$ cat config.mk
export PLATFORM = asap7
export DESIGN_NAME = button_latency_meter
export DESIGN_NICKNAME = d
export VERILOG_FILES = /design/src/rtl/button_latency_meter.sv
export SDC_FILE = /design/constraint.sdc
export NUM_CORES = 1
export LEC_CHECK = 0
export BUFFER_PORTS_ARGS = -buffer_cell BUFx4_ASAP7_75t_R
export CORE_ASPECT_RATIO = 1.25
export CORE_MARGIN = 2.5
export CORE_UTILIZATION = 40
export CORNER = TC
export CTS_BUF_LIST = BUFx4_ASAP7_75t_R
export DETAILED_ROUTE_END_ITERATION = 10
export GPL_ROUTABILITY_DRIVEN = 0
export PLACE_DENSITY_LB_ADDON = 0.25
export SYNTH_ARGS = -nofsm -noshare
export SYNTH_HDL_FRONTEND = slang
export SYNTH_SLANG_ARGS = --single-unit
export TNS_END_PERCENT = 5
$ cat constraint.sdc
# times in ps, capacitances in fF
create_clock -name clk_100mhz -period 1046 [get_ports clk_100mhz]
set_input_delay 156.9 -clock clk_100mhz [delete_from_list [all_inputs] [get_ports clk_100mhz]]
set_output_delay 156.9 -clock clk_100mhz [all_outputs]
set_load 2 [all_outputs]
$ cat src/rtl/button_latency_meter.sv
// button_latency_meter: multi-channel button-to-UART-response latency timer with framed result output
// Ports: clk_100mhz clock; rst_n_sync async active-low reset; button_press_redge[NUM_CH] one-cycle press edges;
//   uart_rx serial in; uart_tx serial out; busy measurement/frame in progress; meas_valid result pulse;
//   meas_ch/meas_count/meas_timeout last measurement. Optional macro FRAME_CHECKSUM_EN appends an XOR byte.
module uart_tx #(
  parameter real SYSCLOCK = 100.0,
  parameter real BAUDRATE = 3.0
) (
  input  logic       clk,
  input  logic       rst_n,
  input  logic       send_trig,
  input  logic [7:0] data,
  output logic       tx,
  output logic       tx_bsy
);
  localparam int CPB = $rtoi(SYSCLOCK / BAUDRATE + 0.5);
  localparam int CW = $clog2(CPB);
  localparam logic [CW-1:0] BLAST = CW'(CPB - 1);
  logic [9:0] shift_q, shift_d;
  logic [3:0] bits_q, bits_d;
  logic [CW-1:0] baud_q, baud_d;
  always_ff @(posedge clk or negedge rst_n)
    if (!rst_n) begin
      shift_q <= '1;
      bits_q <= '0;
      baud_q <= '0;
    end else begin
      shift_q <= shift_d;
      bits_q <= bits_d;
      baud_q <= baud_d;
    end
  always_comb begin
    shift_d = shift_q;
    bits_d = bits_q;
    baud_d = baud_q;
    if (bits_q == 4'd0) begin
      if (send_trig) begin
        shift_d = {1'b1, data, 1'b0};
        bits_d = 4'd10;
        baud_d = '0;
      end
    end else begin
      baud_d = baud_q == BLAST ? '0 : baud_q + 1'b1;
      if (baud_q == BLAST) begin
        shift_d = {1'b1, shift_q[9:1]};
        bits_d = bits_q - 1'b1;
      end
    end
  end
  assign tx = shift_q[0];
  assign tx_bsy = bits_q != 4'd0;
endmodule

// Only byte arrival matters to the meter, so the receiver reports a valid stop bit and no data.
module uart_rx #(
  parameter real SYSCLOCK = 100.0,
  parameter real BAUDRATE = 3.0
) (
  input  logic clk,
  input  logic rst_n,
  input  logic rx,
  output logic data_valid
);
  localparam int CPB = $rtoi(SYSCLOCK / BAUDRATE + 0.5);
  localparam int CW = $clog2(CPB);
  localparam logic [CW-1:0] BLAST = CW'(CPB - 1);
  localparam logic [CW-1:0] HALF = CW'(CPB / 2 - 1);
  logic [1:0] sync_q;
  logic rx_s, busy_q, busy_d, valid_q, valid_d;
  logic [3:0] bits_q, bits_d;
  logic [CW-1:0] baud_q, baud_d;
  assign rx_s = sync_q[1];
  always_ff @(posedge clk or negedge rst_n)
    if (!rst_n) begin
      sync_q <= '1;
      busy_q <= 1'b0;
      valid_q <= 1'b0;
      bits_q <= '0;
      baud_q <= '0;
    end else begin
      sync_q <= {sync_q[0], rx};
      busy_q <= busy_d;
      valid_q <= valid_d;
      bits_q <= bits_d;
      baud_q <= baud_d;
    end
  always_comb begin
    busy_d = busy_q;
    bits_d = bits_q;
    baud_d = baud_q;
    valid_d = 1'b0;
    if (!busy_q) begin
      busy_d = !rx_s;
      bits_d = '0;
      baud_d = '0;
    end else if (baud_q == (bits_q == 4'd0 ? HALF : BLAST)) begin
      baud_d = '0;
      bits_d = bits_q + 1'b1;
      busy_d = !(bits_q == 4'd9 || (bits_q == 4'd0 && rx_s));
      valid_d = bits_q == 4'd9 && rx_s;
    end else
      baud_d = baud_q + 1'b1;
  end
  assign data_valid = valid_q;
endmodule

module button_latency_meter #(
  parameter int  NUM_CH      = 4,
  parameter int  CNT_W       = 16,
  parameter int  TICK_CYCLES = 1000,
  parameter real SYSCLOCK    = 100.0,
  parameter real BAUDRATE    = 3.0
) (
  input  logic              clk_100mhz,
  input  logic              rst_n_sync,
  input  logic [NUM_CH-1:0] button_press_redge,
  input  logic              uart_rx,
  output logic              uart_tx,
  output logic              busy,
  output logic              meas_valid,
  output logic [2:0]        meas_ch,
  output logic [CNT_W-1:0]  meas_count,
  output logic              meas_timeout
);
  localparam int NB = CNT_W / 8;
`ifdef FRAME_CHECKSUM_EN
  localparam int LAST = NB + 1;
`else
  localparam int LAST = NB;
`endif
  localparam logic [2:0] IDX_LAST = 3'(LAST);
  localparam int PW = $clog2(TICK_CYCLES);
  localparam logic [PW-1:0] PLAST = PW'(TICK_CYCLES - 1);
  typedef enum logic [1:0] {IDLE, SEND_MARK, WAIT_RESP, SEND_RESULT} state_t;
  state_t state_q, state_d;
  logic [2:0] ch_q, ch_d, meas_ch_q, meas_ch_d, idx_q, idx_d, low_ch;
  logic [PW-1:0] presc_q, presc_d;
  logic [CNT_W-1:0] count_q, count_d, meas_count_q, meas_count_d;
  logic trig_q, meas_valid_q, meas_valid_d, meas_timeout_q, meas_timeout_d;
  logic send_trig, tx_bsy, rx_valid, tx_ok, hit;
  logic [7:0] tx_byte, hdr;
`ifdef FRAME_CHECKSUM_EN
  logic [7:0] csum_q, csum_d;
  assign csum_d = state_q != SEND_RESULT ? '0 : send_trig ? csum_q ^ tx_byte : csum_q;
  always_ff @(posedge clk_100mhz or negedge rst_n_sync)
    if (!rst_n_sync) csum_q <= '0;
    else csum_q <= csum_d;
`endif
  uart_tx #(.SYSCLOCK(SYSCLOCK), .BAUDRATE(BAUDRATE)) u_tx (
    .clk(clk_100mhz), .rst_n(rst_n_sync), .send_trig(send_trig), .data(tx_byte),
    .tx(uart_tx), .tx_bsy(tx_bsy)
  );
  uart_rx #(.SYSCLOCK(SYSCLOCK), .BAUDRATE(BAUDRATE)) u_rx (
    .clk(clk_100mhz), .rst_n(rst_n_sync), .rx(uart_rx), .data_valid(rx_valid)
  );
  always_comb begin
    low_ch = '0;
    for (int i = NUM_CH - 1; i >= 0; i--)
      if (button_press_redge[i]) low_ch = 3'(i);
  end
  // tx_bsy only rises the cycle after a trig, so the previous-trig flag closes that gap
  assign tx_ok = !trig_q && !tx_bsy;
  assign hdr = {4'hC, meas_timeout_q, meas_ch_q};
  always_comb begin
    state_d = state_q;
    ch_d = ch_q;
    presc_d = presc_q;
    count_d = count_q;
    idx_d = idx_q;
    meas_valid_d = 1'b0;
    meas_ch_d = meas_ch_q;
    meas_count_d = meas_count_q;
    meas_timeout_d = meas_timeout_q;
    send_trig = 1'b0;
    tx_byte = {5'b10000, ch_q};
    hit = 1'b0;
    case (state_q)
      IDLE:
        if (|button_press_redge) begin
          ch_d = low_ch;
          presc_d = '0;
          count_d = '0;
          state_d = SEND_MARK;
        end
      // IDLE is only re-entered with the transmitter drained, so the marker never has to wait
      SEND_MARK: begin
        send_trig = 1'b1;
        presc_d = presc_q + 1'b1;
        state_d = WAIT_RESP;
        hit = rx_valid;
      end
      WAIT_RESP: begin
        presc_d = presc_q == PLAST ? '0 : presc_q + 1'b1;
        count_d = presc_q == PLAST && count_q != '1 ? count_q + 1'b1 : count_q;
        hit = rx_valid || count_q == '1;
      end
      SEND_RESULT: begin
`ifdef FRAME_CHECKSUM_EN
        tx_byte = idx_q == 3'd0 ? hdr : idx_q == IDX_LAST ? csum_q : count_q[CNT_W-1 -: 8];
`else
        tx_byte = idx_q == 3'd0 ? hdr : count_q[CNT_W-1 -: 8];
`endif
        send_trig = tx_ok && idx_q <= IDX_LAST;
        if (send_trig) begin
          idx_d = idx_q + 1'b1;
          count_d = idx_q != 3'd0 ? count_q << 8 : count_q;
        end
        if (tx_ok && idx_q > IDX_LAST) state_d = IDLE;
      end
    endcase
    // rx_valid takes priority over saturation, so a same-cycle race reports a real response
    if (hit) begin
      state_d = SEND_RESULT;
      idx_d = '0;
      count_d = count_q;
      meas_valid_d = 1'b1;
      meas_ch_d = ch_q;
      meas_count_d = count_q;
      meas_timeout_d = !rx_valid;
    end
  end
  always_ff @(posedge clk_100mhz or negedge rst_n_sync)
    if (!rst_n_sync) begin
      state_q <= IDLE;
      ch_q <= '0;
      presc_q <= '0;
      count_q <= '0;
      idx_q <= '0;
      trig_q <= 1'b0;
      meas_valid_q <= 1'b0;
      meas_ch_q <= '0;
      meas_count_q <= '0;
      meas_timeout_q <= 1'b0;
    end else begin
      state_q <= state_d;
      ch_q <= ch_d;
      presc_q <= presc_d;
      count_q <= count_d;
      idx_q <= idx_d;
      trig_q <= send_trig;
      meas_valid_q <= meas_valid_d;
      meas_ch_q <= meas_ch_d;
      meas_count_q <= meas_count_d;
      meas_timeout_q <= meas_timeout_d;
    end
  assign busy = state_q != IDLE;
  assign meas_valid = meas_valid_q;
  assign meas_ch = meas_ch_q;
  assign meas_count = meas_count_q;
  assign meas_timeout = meas_timeout_q;
endmodule
# After elaboration in Yosys (flattened, before gate mapping)

Index checks and enable logic that the tools add are counted.

Output and inout bits: 23
Bits in registers: 90
Word-level logic and storage cells: 120

Order comparisons: 2
Equal/unequal tests: 17
Reductions and logical operators: 33
Muxes and demuxes: 42
Add/sub/neg operators: 7
Bitwise gates (word level): 1

Operators by type and width:

| kind                  | count |
|---|---|
| $mux 16               | 4 |
| $mux 10               | 5 |
| $pmux 16 s3           | 1 |
| $mux 6                | 6 |
| $pmux 10 s3           | 1 |
| $mux 4                | 5 |
| $add 16x1->16 const B | 1 |
| $eq 16x16->1 const B  | 1 |
| $mux 8                | 2 |
| $ne 16x16->1 const B  | 1 |
| $add 6x1->6 const B   | 2 |
| $mux 2                | 6 |
| $mux 3                | 4 |
| $ne 2x2->1 const B    | 6 |
| $add 10x1->10 const B | 1 |
| $eq 10x10->1 const B  | 1 |
| $reduce_bool 3->1     | 3 |
| $logic_not 4->1       | 2 |
| $reduce_and 2->1      | 4 |
| $reduce_bool 2->1     | 4 |
| $reduce_bool 4->1     | 2 |
| $eq 6x6->1            | 1 |
| $eq 6x6->1 const B    | 1 |
| $logic_and 1x1->1     | 6 |
| other kinds (20)      | 32 |

# Logic depth before layout (Yosys ltp)

Gate-level depths: netlist of run 1.

Depth after elaboration: 7
Mapped depth: 11

# By module

Synthesis of run 1 repeated with hierarchy kept, for this count alone.

Cell total of the unflattened synthesis: 497
Area, all modules: 71.763 um2

Modules (own cells, without submodules):

| module               | area each (um2) | sequential area each (um2) | instances | cells each |
|---|---|---|---|---|
| button_latency_meter | 47.050          | 20.470                     | 1         | 337 |
| uart_tx              | 13.968          | 7.203                      | 1         | 88 |
| uart_rx              | 10.745          | 5.307                      | 1         | 72 |

# Worst setup path before layout of run 1

OpenSTA, ideal clock, no wires.

Path kind: input to register
Start: in button_press_redge[0]
End: reg count_q[12]
Arrival time: 323.8 ps
Stages on the path: 6
Path slack: 693.6 ps
Cell sequence: OR4x1 -> NOR2x1 -> AOI211x1 -> BUFx2 -> AND4x1 -> OAI22x1

Word-level cells in the longest chain between the ends: 3

Ends and longest elaborated chain:

| item                              | line | text |
|---|---|---|
| from (decl)                       | 116  | `input logic [NUM_CH-1:0] button_press_redge,` |
| $reduce_or 4->1                   | 179  | `if (\|button_press_redge) begin` |
| $ne 2x2->1 (no source line)       | --   |  |
| $reduce_and 6->1 (no source line) | --   |  |
| to (signal assigned)              | 238  | `count_q <= count_d;` |
| to (decl)                         | 138  | `logic [CNT_W-1:0] count_q, count_d, meas_count_q, meas_count_d;` |

No other way between the ends.
A chain may end at the register's enable or synchronous reset.

# Worst setup path after layout of run 1

Start: reg count_q[1]
End: reg count_q[7]

Word-level cells in the longest chain between the ends: 5

Ends and longest elaborated chain:

| item |
|---|
| parallel branches: the longest is 5 deep, another holds $add 16x1->16 |

Parallel ways; which one is timed is not known. The select of a mux whose other input is x is not followed.

==> results of run 1 <==
-- stage by stage --
step | cell area [µm²] | util, % | power (mW) | hold WS, ps
finish | 79.8 | 46.3 | 0.328 | 43.3
global route | 79.8 | 46.3 | 0.341 | 47.2
CTS | 79.8 | 46.3 | 0.329 | 44.2
detailed placement | 78.2 | 45.3 | 0.272 | 47.5
global placement | 78.2 | 45.3 | 0.269 | 47.2
floorplan | 74.8 | - | 0.259 | 46.6
-- power by group --
group / internal, mW / switching (mW)
registers: 0.112 / 0.0376
logic: 0.0607 / 0.0600
clock network: 0.0196 / 0.0381
total: 0.192 / 0.136
-- cell usage in the layout (no fill, tap or decap), types with 4 or more instances in the layout --
cell	Yosys	final
NAND2x1	36	36
DFFASRHQNx1	87	87
NOR2x1	13	13
AOI211x1	5	5
AND4x1	22	22
XNOR2x2	7	7
OR5x1	6	6
OR3x1	24	24
AOI21x1	7	7
OAI22x1	16	16
AO21x1	29	29
AND2x2	14	14
OA22x2	4	4
BUFx4	0	37
OA21x2	44	44
OA211x2	6	6
OAI21x1	25	25
AND3x1	11	11
INVx1	64	64
AO32x1	4	4
OR2x2	14	14
TIEHIx1	1	87
OR4x1	13	13
-- logic make-up after synthesis --
logic type             after synthesis  share of synthesized area (%)
buffers and inverters               94                           7.70
flip-flops                          87                           46.5
XOR/XNOR                            10                           2.26
AO/OA/AOI/OAI                      143                           22.7
AND/OR/NAND/NOR                    158                           20.8
other                                2                          0.123
-- area by class of cell --
class | count | area share, %
Clock buffer | 9 | 1.15
Inverter | 65 | 3.62
Tie cell | 88 | 4.82
Sequential cell | 87 | 41.3
Timing Repair Buffer | 28 | 3.58
Clock inverter | 7 | 0.877
Multi-Input combinational cell | 311 | 40.7
Tap cell | 108 | 3.95
-- flip-flops by register name, summed over array words and instances (netlist names), 2 cells and up --
name and flops:
state_q 2, u_tx.shift_q 9, meas_ch 2, u_tx.bits_q 4, presc_q 10, u_rx.baud_q 6
u_rx.sync_q 2, idx_q 3, ch_q 2, meas_count 16, count_q 16, u_rx.bits_q 4
u_tx.baud_q 6
-- worst max-delay path by stage --
| stage | endpoint | startpoint | cells after the start | slack (ps) |
|---|---|---|---|---|
| 2_1_floorplan | count_q[12]$_DFFE_PN0P_ | button_press_redge[0] | 6 | 694 |
| 3_3_place_gp | count_q[7]$_DFFE_PN0P_ | count_q[1]$_DFFE_PN0P_ | 6 | 553 |
| 3_5_place_dp | count_q[7]$_DFFE_PN0P_ | count_q[1]$_DFFE_PN0P_ | 6 | 548 |
| 4_1_cts | count_q[7]$_DFFE_PN0P_ | count_q[1]$_DFFE_PN0P_ | 6 | 540 |
| 5_1_grt | count_q[7]$_DFFE_PN0P_ | count_q[1]$_DFFE_PN0P_ | 6 | 526 |
| 6_report | count_q[7]$_DFFE_PN0P_ | count_q[1]$_DFFE_PN0P_ | 6 | 541 |
-- per-layer routing --
layer / vias to the layer above / part of all wire, % / global-route usage [%]
M3: 202 / 55 / 11.0
M7: - / 0 / 0
M2: 2741 / 37 / 10.4
M4: 36 / 6.4 / 1.06
M6: 0 / 0 / 0
M5: 0 / 2.6 / 1.52
M1: 1810 / - / -
==> impl_metrics.ini, run 1 <==
[run_status]
outcome = complete, no violations

[setup_path]
r2r_end = count_q[7]$_DFFE_PN0P_
path_max_fanout = 46
start_kind = flip-flop
path_cells = OR5x1 > OR4x1 > OA21x2 > INVx4 > OR4x2 > OA22x2
path_class = reg2reg
slowest_stage = OA21x2
crit_buf_inv = 1
max_stage_delay_ps = 101
end_kind = flip-flop
critPathRequiredTime_ps = 1096
reg2reg_from = count_q[1]$_DFFE_PN0P_
worstRegToRegCells = 6
rrSetupSlack_ps = 541
critical-path-top-delay-family = simple AND/OR/NAND/NOR gates
critPathArrivalTime_ps = 555

[sta]
finClkSkew_ps = 4.90
setup-tns-final_ps = 0
tightest_slew_ps = 239
slew_violations = 0
max_slew_margin_pct = 25.2
fin_crit_ps = 505
fmax_mhz = 1980
setup_viol = 0
hold_viol = 0
fin_crit_sh_pct = 48.2
rsz0062_at_grt = no
fin_ws_ps = 541

[worst_hold_path]
hold_class = reg2reg
hp-start = u_rx.sync_q[0]$_DFF_PN1_
min_delay_path_depth = 1
holdPathEnd = u_rx.sync_q[1]$_DFF_PN1_

[power_and_ir_drop]
p_leak_nw = 56.6
power_density_nw_per_um2 = 4110
ir_drop_v = 0.000886

[clocking]
cts_num_sinks = 87
max-clock-path-buffers = 2
cts_made_buffers = 9
clk_latency_ps = 66
cts_setup_buffers = 0
cts_tree = done
cts_hold_buffers = 0
cts_root_buf = BUFx4
htree_levels = 3
clkTransAtPathRegs_ps = 27
ctsResizeCount = 0

[placement]
dp_slack_ps = 548
dp_cells = 687
dp_hpwl_um = 951
io_buffers = 28

[global_routing]
grt_pass1_wl_um = 2210
grt_pass1_vias = 4590
grt_overflow = 0
grt_max_degree = 88
grt_util_all_layers_pct = 4.98

[final_layout]
fill_cells = 920
drive_above_1_share_pct = 23.4
layout.nets = 597
antennaDiodeCount = 0
multiInputGateArea_um2 = 32.5
seqCellArea_um2 = 33.0
syn_to_final_growth_pct = 12.4
finalNonFillerCells = 703

[die]
die_x_um = 16.9
io_pins = 30
start_util_pct = 41.2
row_count = 54
core_um2 = 172
die_area_um2 = 337
die_h_um = 19.9

[synth]
synthArstFlopShare_pct = 100
yosysMostFrequentCell = DFFASRHQNx1
synth_flop_cell = DFFASRHQNx1
synthTopCellsByCount = 87 x DFFASRHQNx1, 64 x INVx1, 44 x OA21x2, 36 x NAND2x1, 29 x AO21x1
synthTopCellsByArea = DFFASRHQNx1 46%, OA21x2 6.3%, NAND2x1 4.4%
netlist_area_um2 = 71.0
synth_top_area_share_pct = 46.5
syn_inst = 494
avgSynthCellArea_um2 = 0.144
synth_warnings = 1
ys_seq_area_share_pct = 46.5
synth_area_leader_cell = DFFASRHQNx1
synth_seq_cells = 87
ys_types = 34

[routing]
wirelength_um = 1350
dr.pass1.iters = 2
wl_m4_um = 86
drt_iter0_drc = 135
via_per_inst = 6.81
dr_total_vias = 4789
wl_m3_um = 737
m2_length_um = 494
ant_nets = 0
wire_per_inst_um = 1.92
drcViolationCount = 0

[job]
maxCapViolCount = 0
(Power assumes the default switching activity.)
==> run 2: changes to the inputs <==
ABC_AREA = 1   (was unset)
clock period = 410 ps   (was 1046 ps; I/O delays follow)
==> run 2 against run 1 <==
Net effect: sequential share of layout area is 3.5 points lower; hold slack worse by 29 ps; global-route usage is 0.34 points lower; register-to-register slack worse by 480 ps; clock skew is 0.31 ps lower; worst setup slack worse by 480 ps; sequential power is 36% higher; cell count is 13% higher; critical path type unchanged; highest routed layer unchanged.
==> impl_metrics.ini, run 2 <==
[setup_path]
crit_path_start = state_q[1]$_DFFE_PN0P_
critPathRequiredTime_ps = 468
path_cells = INVx2 > AND3x1 > NAND2x1 > OAI21x1 > BUFx6f > NOR2x1 > AO21x1
path_max_fanout = 54
crit_buf_inv = 2
start_kind = flip-flop
max_stage_delay_ps = 100
end_kind = flip-flop
path_depth = 7
path_class = reg2reg
slowest_stage = DFFASRHQNx1
critPathArrivalTime_ps = 410
critical-path-top-delay-family = flip-flops
reg2reg_from = state_q[1]$_DFFE_PN0P_
worstRegToRegCells = 7

[sta]
setup-tns-final_ps = 0
rsz0062_at_grt = no
max_slew_margin_pct = 15.7
tightest_slew_ps = 270
setup_viol = 0
fin_crit_sh_pct = 85.8
slew_violations = 0
finClkSkew_ps = 4.59
hold_viol = 0
fin_crit_ps = 352
fmax_mhz = 2840

[global_routing]
grt_pass1_vias = 4546
grt_max_degree = 78
grt_pass1_wl_um = 2210
grt_overflow = 0
grt_util_all_layers_pct = 4.63

[synth]
synth_flop_cell = DFFASRHQNx1
synthArstFlopShare_pct = 100
synth_top_area_share_pct = 42.6
ys_seq_area_share_pct = 42.6
synth_warnings = 1
avgSynthCellArea_um2 = 0.137
ys_types = 36
netlist_area_um2 = 77.4
synthTopCellsByArea = DFFASRHQNx1 43%, OAI21x1 9.0%, NOR2x1 7.8%
synth_seq_cells = 87
synth_area_leader_cell = DFFASRHQNx1
synthTopCellsByCount = 87 x DFFASRHQNx1, 79 x INVx1, 69 x NOR2x1, 66 x NAND2x1, 60 x OAI21x1
yosysMostFrequentCell = DFFASRHQNx1
syn_inst = 566

[clocking]
clk_latency_ps = 65
ctsResizeCount = 0
cts_root_buf = BUFx4
max-clock-path-buffers = 2
cts_made_buffers = 9
clkTransAtPathRegs_ps = 26
cts_tree = done
cts_setup_buffers = 0
htree_levels = 3
cts_num_sinks = 87

[run_status]
outcome = complete, no violations

[die]
io_pins = 30
die_h_um = 20.5
row_count = 56
die_x_um = 17.4
start_util_pct = 41.4
die_area_um2 = 358
core_um2 = 187

[final_layout]
antennaDiodeCount = 0
postLayoutCoreUtil_pct = 46.7
fill_cells = 989
multiInputGateArea_um2 = 38.4
drive_above_1_share_pct = 17.4
layout.nets = 685
finish.instance_area_um2 = 87.2
mostFrequentLayoutCells = 87 x DFFASRHQNx1, 87 x TIEHIx1, 79 x INVx1, 69 x NOR2x1, 66 x NAND2x1
seqCellArea_um2 = 33.0
syn_to_final_growth_pct = 12.7

[routing]
ant_nets = 0
wire_per_inst_um = 1.69
dr.pass1.iters = 3
dr_total_vias = 4822
wirelength_um = 1350
drt_iter0_drc = 97
drcViolationCount = 0
via_per_inst = 6.07

[power_and_ir_drop]
power_density_nw_per_um2 = 4920
ir_drop_v = 0.00180
p_leak_nw = 70.1
fin_total_pwr_uw = 429

[job]
maxCapViolCount = 0

[worst_hold_path]
hold_class = in2async

[placement]
dp_hpwl_um = 1020
place_area_um2 = 85.9
io_buffers = 28
-- run 2: worst register-to-register path: cells and delay by family (launching register included) --
kind                   cells  stage delay, ps
AO/OA/AOI/OAI              2              55
buffers and inverters      2              79
flip-flops                 1             100
AND/OR/NAND/NOR            3             112
-- run 2: logic make-up (layout without fill, tap and decap cells) --
logic type,count (synthesis),count (layout),share of synthesized area (%)
compound gates,152,152,21.4
xor+xnor,9,9,1.87
buf+inv,106,136,7.67
flops,87,87,42.6
other cells,2,88,0.113
simple gates,210,210,26.4
-- run 2: cell type report --
class	instances	share of cell area (%)
Multi-Input combinational cell	371	44.0
Sequential cell	87	37.8
Clock inverter	6	0.401
Tap cell	112	3.74
Timing Repair Buffer	34	3.93
Clock buffer	9	1.05
Inverter	87	4.66
Tie cell	88	4.41
-- run 2: per-layer routing --
metal	routed length (µm)	vias up	GRT usage (%)
M1	-	1934	-
M2	545	2720	10.7
M3	703	144	9.42
M4	76	24	1.25
M5	20	0	1.08
M6	0	0	0
M7	0	-	0
-- run 2: report_power, final --
| group | internal [mW] | switching (mW) | total, mW |
|---|---|---|---|
| logic | 0.0398 | 0.0609 | 0.101 |
| registers | 0.189 | 0.0145 | 0.203 |
| clock network | 0.0433 | 0.0821 | 0.125 |
-- run 2: final timing paths --
check | end | slack (ps)
min | u_rx.baud_q[5]$_DFF_PN0_ | 15
min reg2reg | u_rx.sync_q[1]$_DFF_PN1_ | 46
min in group clk_100mhz | u_rx.sync_q[0]$_DFF_PN1_ | 18
max in group asynchronous | u_tx.shift_q[2]$_DFFE_PN1P_ | 260
max | meas_count[1]$_DFFE_PN0P_ | 58
max reg2reg | meas_count[1]$_DFFE_PN0P_ | 58
-- run 2: repair_timing --
item	CTS	global route
endpoints found under the setup margin	0	0
hold buffers	1	0
endpoints found under the hold margin	1	0
-- run 2: through the flow --
stage | instances | hold WS (ps) | worst slack, ps
after global routing | 794 | 11.6 | 47.0
final | 794 | 14.6 | 58.1
after global placement | 778 | 47.3 | 76.5
after CTS | 794 | 15.1 | 69.2
after floorplan | 652 | 34.8 | 114
after detailed placement | 778 | 47.5 | 69.8
==> run 3: changes to the inputs <==
ABC_AREA = 0   (was 1)
CORE_UTILIZATION = 57   (was 40)
==> run 3 against run 2 <==
Net effect: die area decreased by 27%; clock power increased by 3%; non-clock buffer count increased by 11; global-route usage increased by 1.5 points; maximum frequency decreased by 3.1%; combinational power increased to 3.3 times the previous value; critical path depth decreased by 1; clock skew increased by 0.65 ps; sequential share of layout area increased by 3.1 points; flip-flop and latch count unchanged; critical endpoint is now count_q[7]$_DFFE_PN0P_; highest routed layer unchanged.
==> impl_metrics.ini, run 3 (synthesis gave the netlist of run 1 again) <==
[setup_path]
critPathRequiredTime_ps = 457
end_kind = flip-flop
start_kind = flip-flop
worstRegToRegCells = 6
path_class = reg2reg
max_stage_delay_ps = 83
slowest_stage = DFFASRHQNx1
path_cells = OR5x1 > OR4x1 > OA21x2 > INVx4 > OR4x2 > OA22x2
critPathArrivalTime_ps = 410
path_max_fanout = 13

[power_and_ir_drop]
fin_total_pwr_uw = 836
ir_drop_v = 0.00451
p_leak_nw = 58.9
power_density_nw_per_um2 = 10400

[sta]
tightest_slew_ps = 266
fin_crit_ps = 363
hold_viol = 0
rsz0062_at_grt = no
hold_ws_ps = 9.54
max_slew_margin_pct = 16.9
fin_crit_sh_pct = 88.6
slew_violations = 0
fin_ws_ps = 46.9
setup_viol = 0
finClkSkew_ps = 5.24
setup-tns-final_ps = 0
fmax_mhz = 2750

[routing]
ant_nets = 0
m2_length_um = 460
wire_per_inst_um = 1.89
dr.pass1.iters = 6
wl_m3_um = 721
wl_m4_um = 121
via_per_inst = 7.05
drt_iter0_drc = 176
drcViolationCount = 0
dr_total_vias = 4942
wirelength_um = 1330

[final_layout]
mostFrequentLayoutCells = 87 x DFFASRHQNx1, 87 x TIEHIx1, 64 x INVx1, 44 x OA21x2, 38 x BUFx4
syn_to_final_growth_pct = 13.4
drive_above_1_share_pct = 25.4
multiInputGateArea_um2 = 32.5
layout.nets = 614
fill_cells = 670
antennaDiodeCount = 0
seqCellArea_um2 = 33.0

[global_routing]
grt_pass1_vias = 4471
grt_util_all_layers_pct = 6.16
grt_overflow = 0
grt_max_degree = 73
grt_pass1_wl_um = 2180

[placement]
dp_hpwl_um = 974
io_buffers = 28
dp_slack_ps = 57.4

[clocking]
cts_made_buffers = 9
ctsResizeCount = 0
clk_latency_ps = 65
max-clock-path-buffers = 2
cts_tree = done
htree_levels = 3
cts_num_sinks = 87
clkTransAtPathRegs_ps = 26
cts_root_buf = BUFx4

[die]
core_um2 = 121
row_count = 45
die_x_um = 15.0
io_pins = 30
die_area_um2 = 262
start_util_pct = 58.8
die_h_um = 17.5

[run_status]
outcome = complete, no violations

[worst_hold_path]
hold_class = in2async

[job]
maxCapViolCount = 0
## run 3: changes by cell type in the layout (fill, tap and decap cells not counted), moves of 13 or more
cell	previous run	this run
AO21x1	45	29
AOI21x1	20	7
NOR2x1	69	13
INVx1	79	64
AND4x1	1	22
OAI21x1	60	25
OA21x2	15	44
NAND2x1	66	36
OR2x2	1	14
## run 3: final cells by class
type                    instances  area share [%]
multi-input cells             311            40.3
clock inverters                 5           0.398
repair buffers                 45            5.45
flip-flops and latches         87            41.0
inverters                      65            3.59
tie cells                      88            4.78
clock buffers                  10            1.27
well taps                      90            3.26
## run 3: power by group
group / internal (mW) / switching [mW] / leakage, nW
Sequential: 0.285 / 0.0838 / 13.9
Clock: 0.0475 / 0.0817 / 1.50
Combinational: 0.166 / 0.171 / 43.5
Total: 0.499 / 0.337 / 58.9
## run 3: per-stage QoR
| step | std cells | utilization (%) | instance area, µm² |
|---|---|---|---|
| 2_1_floorplan | 580 | - | 74.8 |
| 3_3_place_gp | 685 | 65.5 | 79.1 |
| 3_5_place_dp | 685 | 65.5 | 79.1 |
| 4_1_cts | 700 | 66.6 | 80.5 |
| 5_1_grt | 701 | 66.7 | 80.5 |
| 6_report | 701 | 66.7 | 80.5 |
## run 3: final timing paths
path | startpoint | endpoint | slack [ps]
hold / removal | rst_n_sync | count_q[6]$_DFFE_PN0P_ | 10
max in group asynchronous | rst_n_sync | meas_count[6]$_DFFE_PN0P_ | 239
min in group clk_100mhz | uart_rx | u_rx.sync_q[0]$_DFF_PN1_ | 19
setup / recovery | count_q[0]$_DFFE_PN0P_ | count_q[7]$_DFFE_PN0P_ | 47
hold reg to reg | u_rx.sync_q[0]$_DFF_PN1_ | u_rx.sync_q[1]$_DFF_PN1_ | 46
setup reg to reg | count_q[0]$_DFFE_PN0P_ | count_q[7]$_DFFE_PN0P_ | 47
## run 3: what timing repair did
action	in CTS	in global routing
setup buffers	0	0
setup endpoints to repair	0	0
hold buffers	0	1
endpoints found under the hold margin	0	1
## run 3: critical path: cells and delay by family (launching register included)
kind                   cells  cell delay (ps)
AND/OR/NAND/NOR            3              146
AO/OA/AOI/OAI              2               82
flip-flops                 1               83
buffers and inverters      1               28
## run 3: metal layers
| layer | global-route usage, % | share of wire (%) |
|---|---|---|
| M5 | 1.42 | 1.7 |
| M3 | 13.4 | 54 |
| M7 | 0 | 0 |
| M2 | 13.2 | 35 |
| M4 | 1.60 | 9.1 |
| M6 | 0 | 0 |
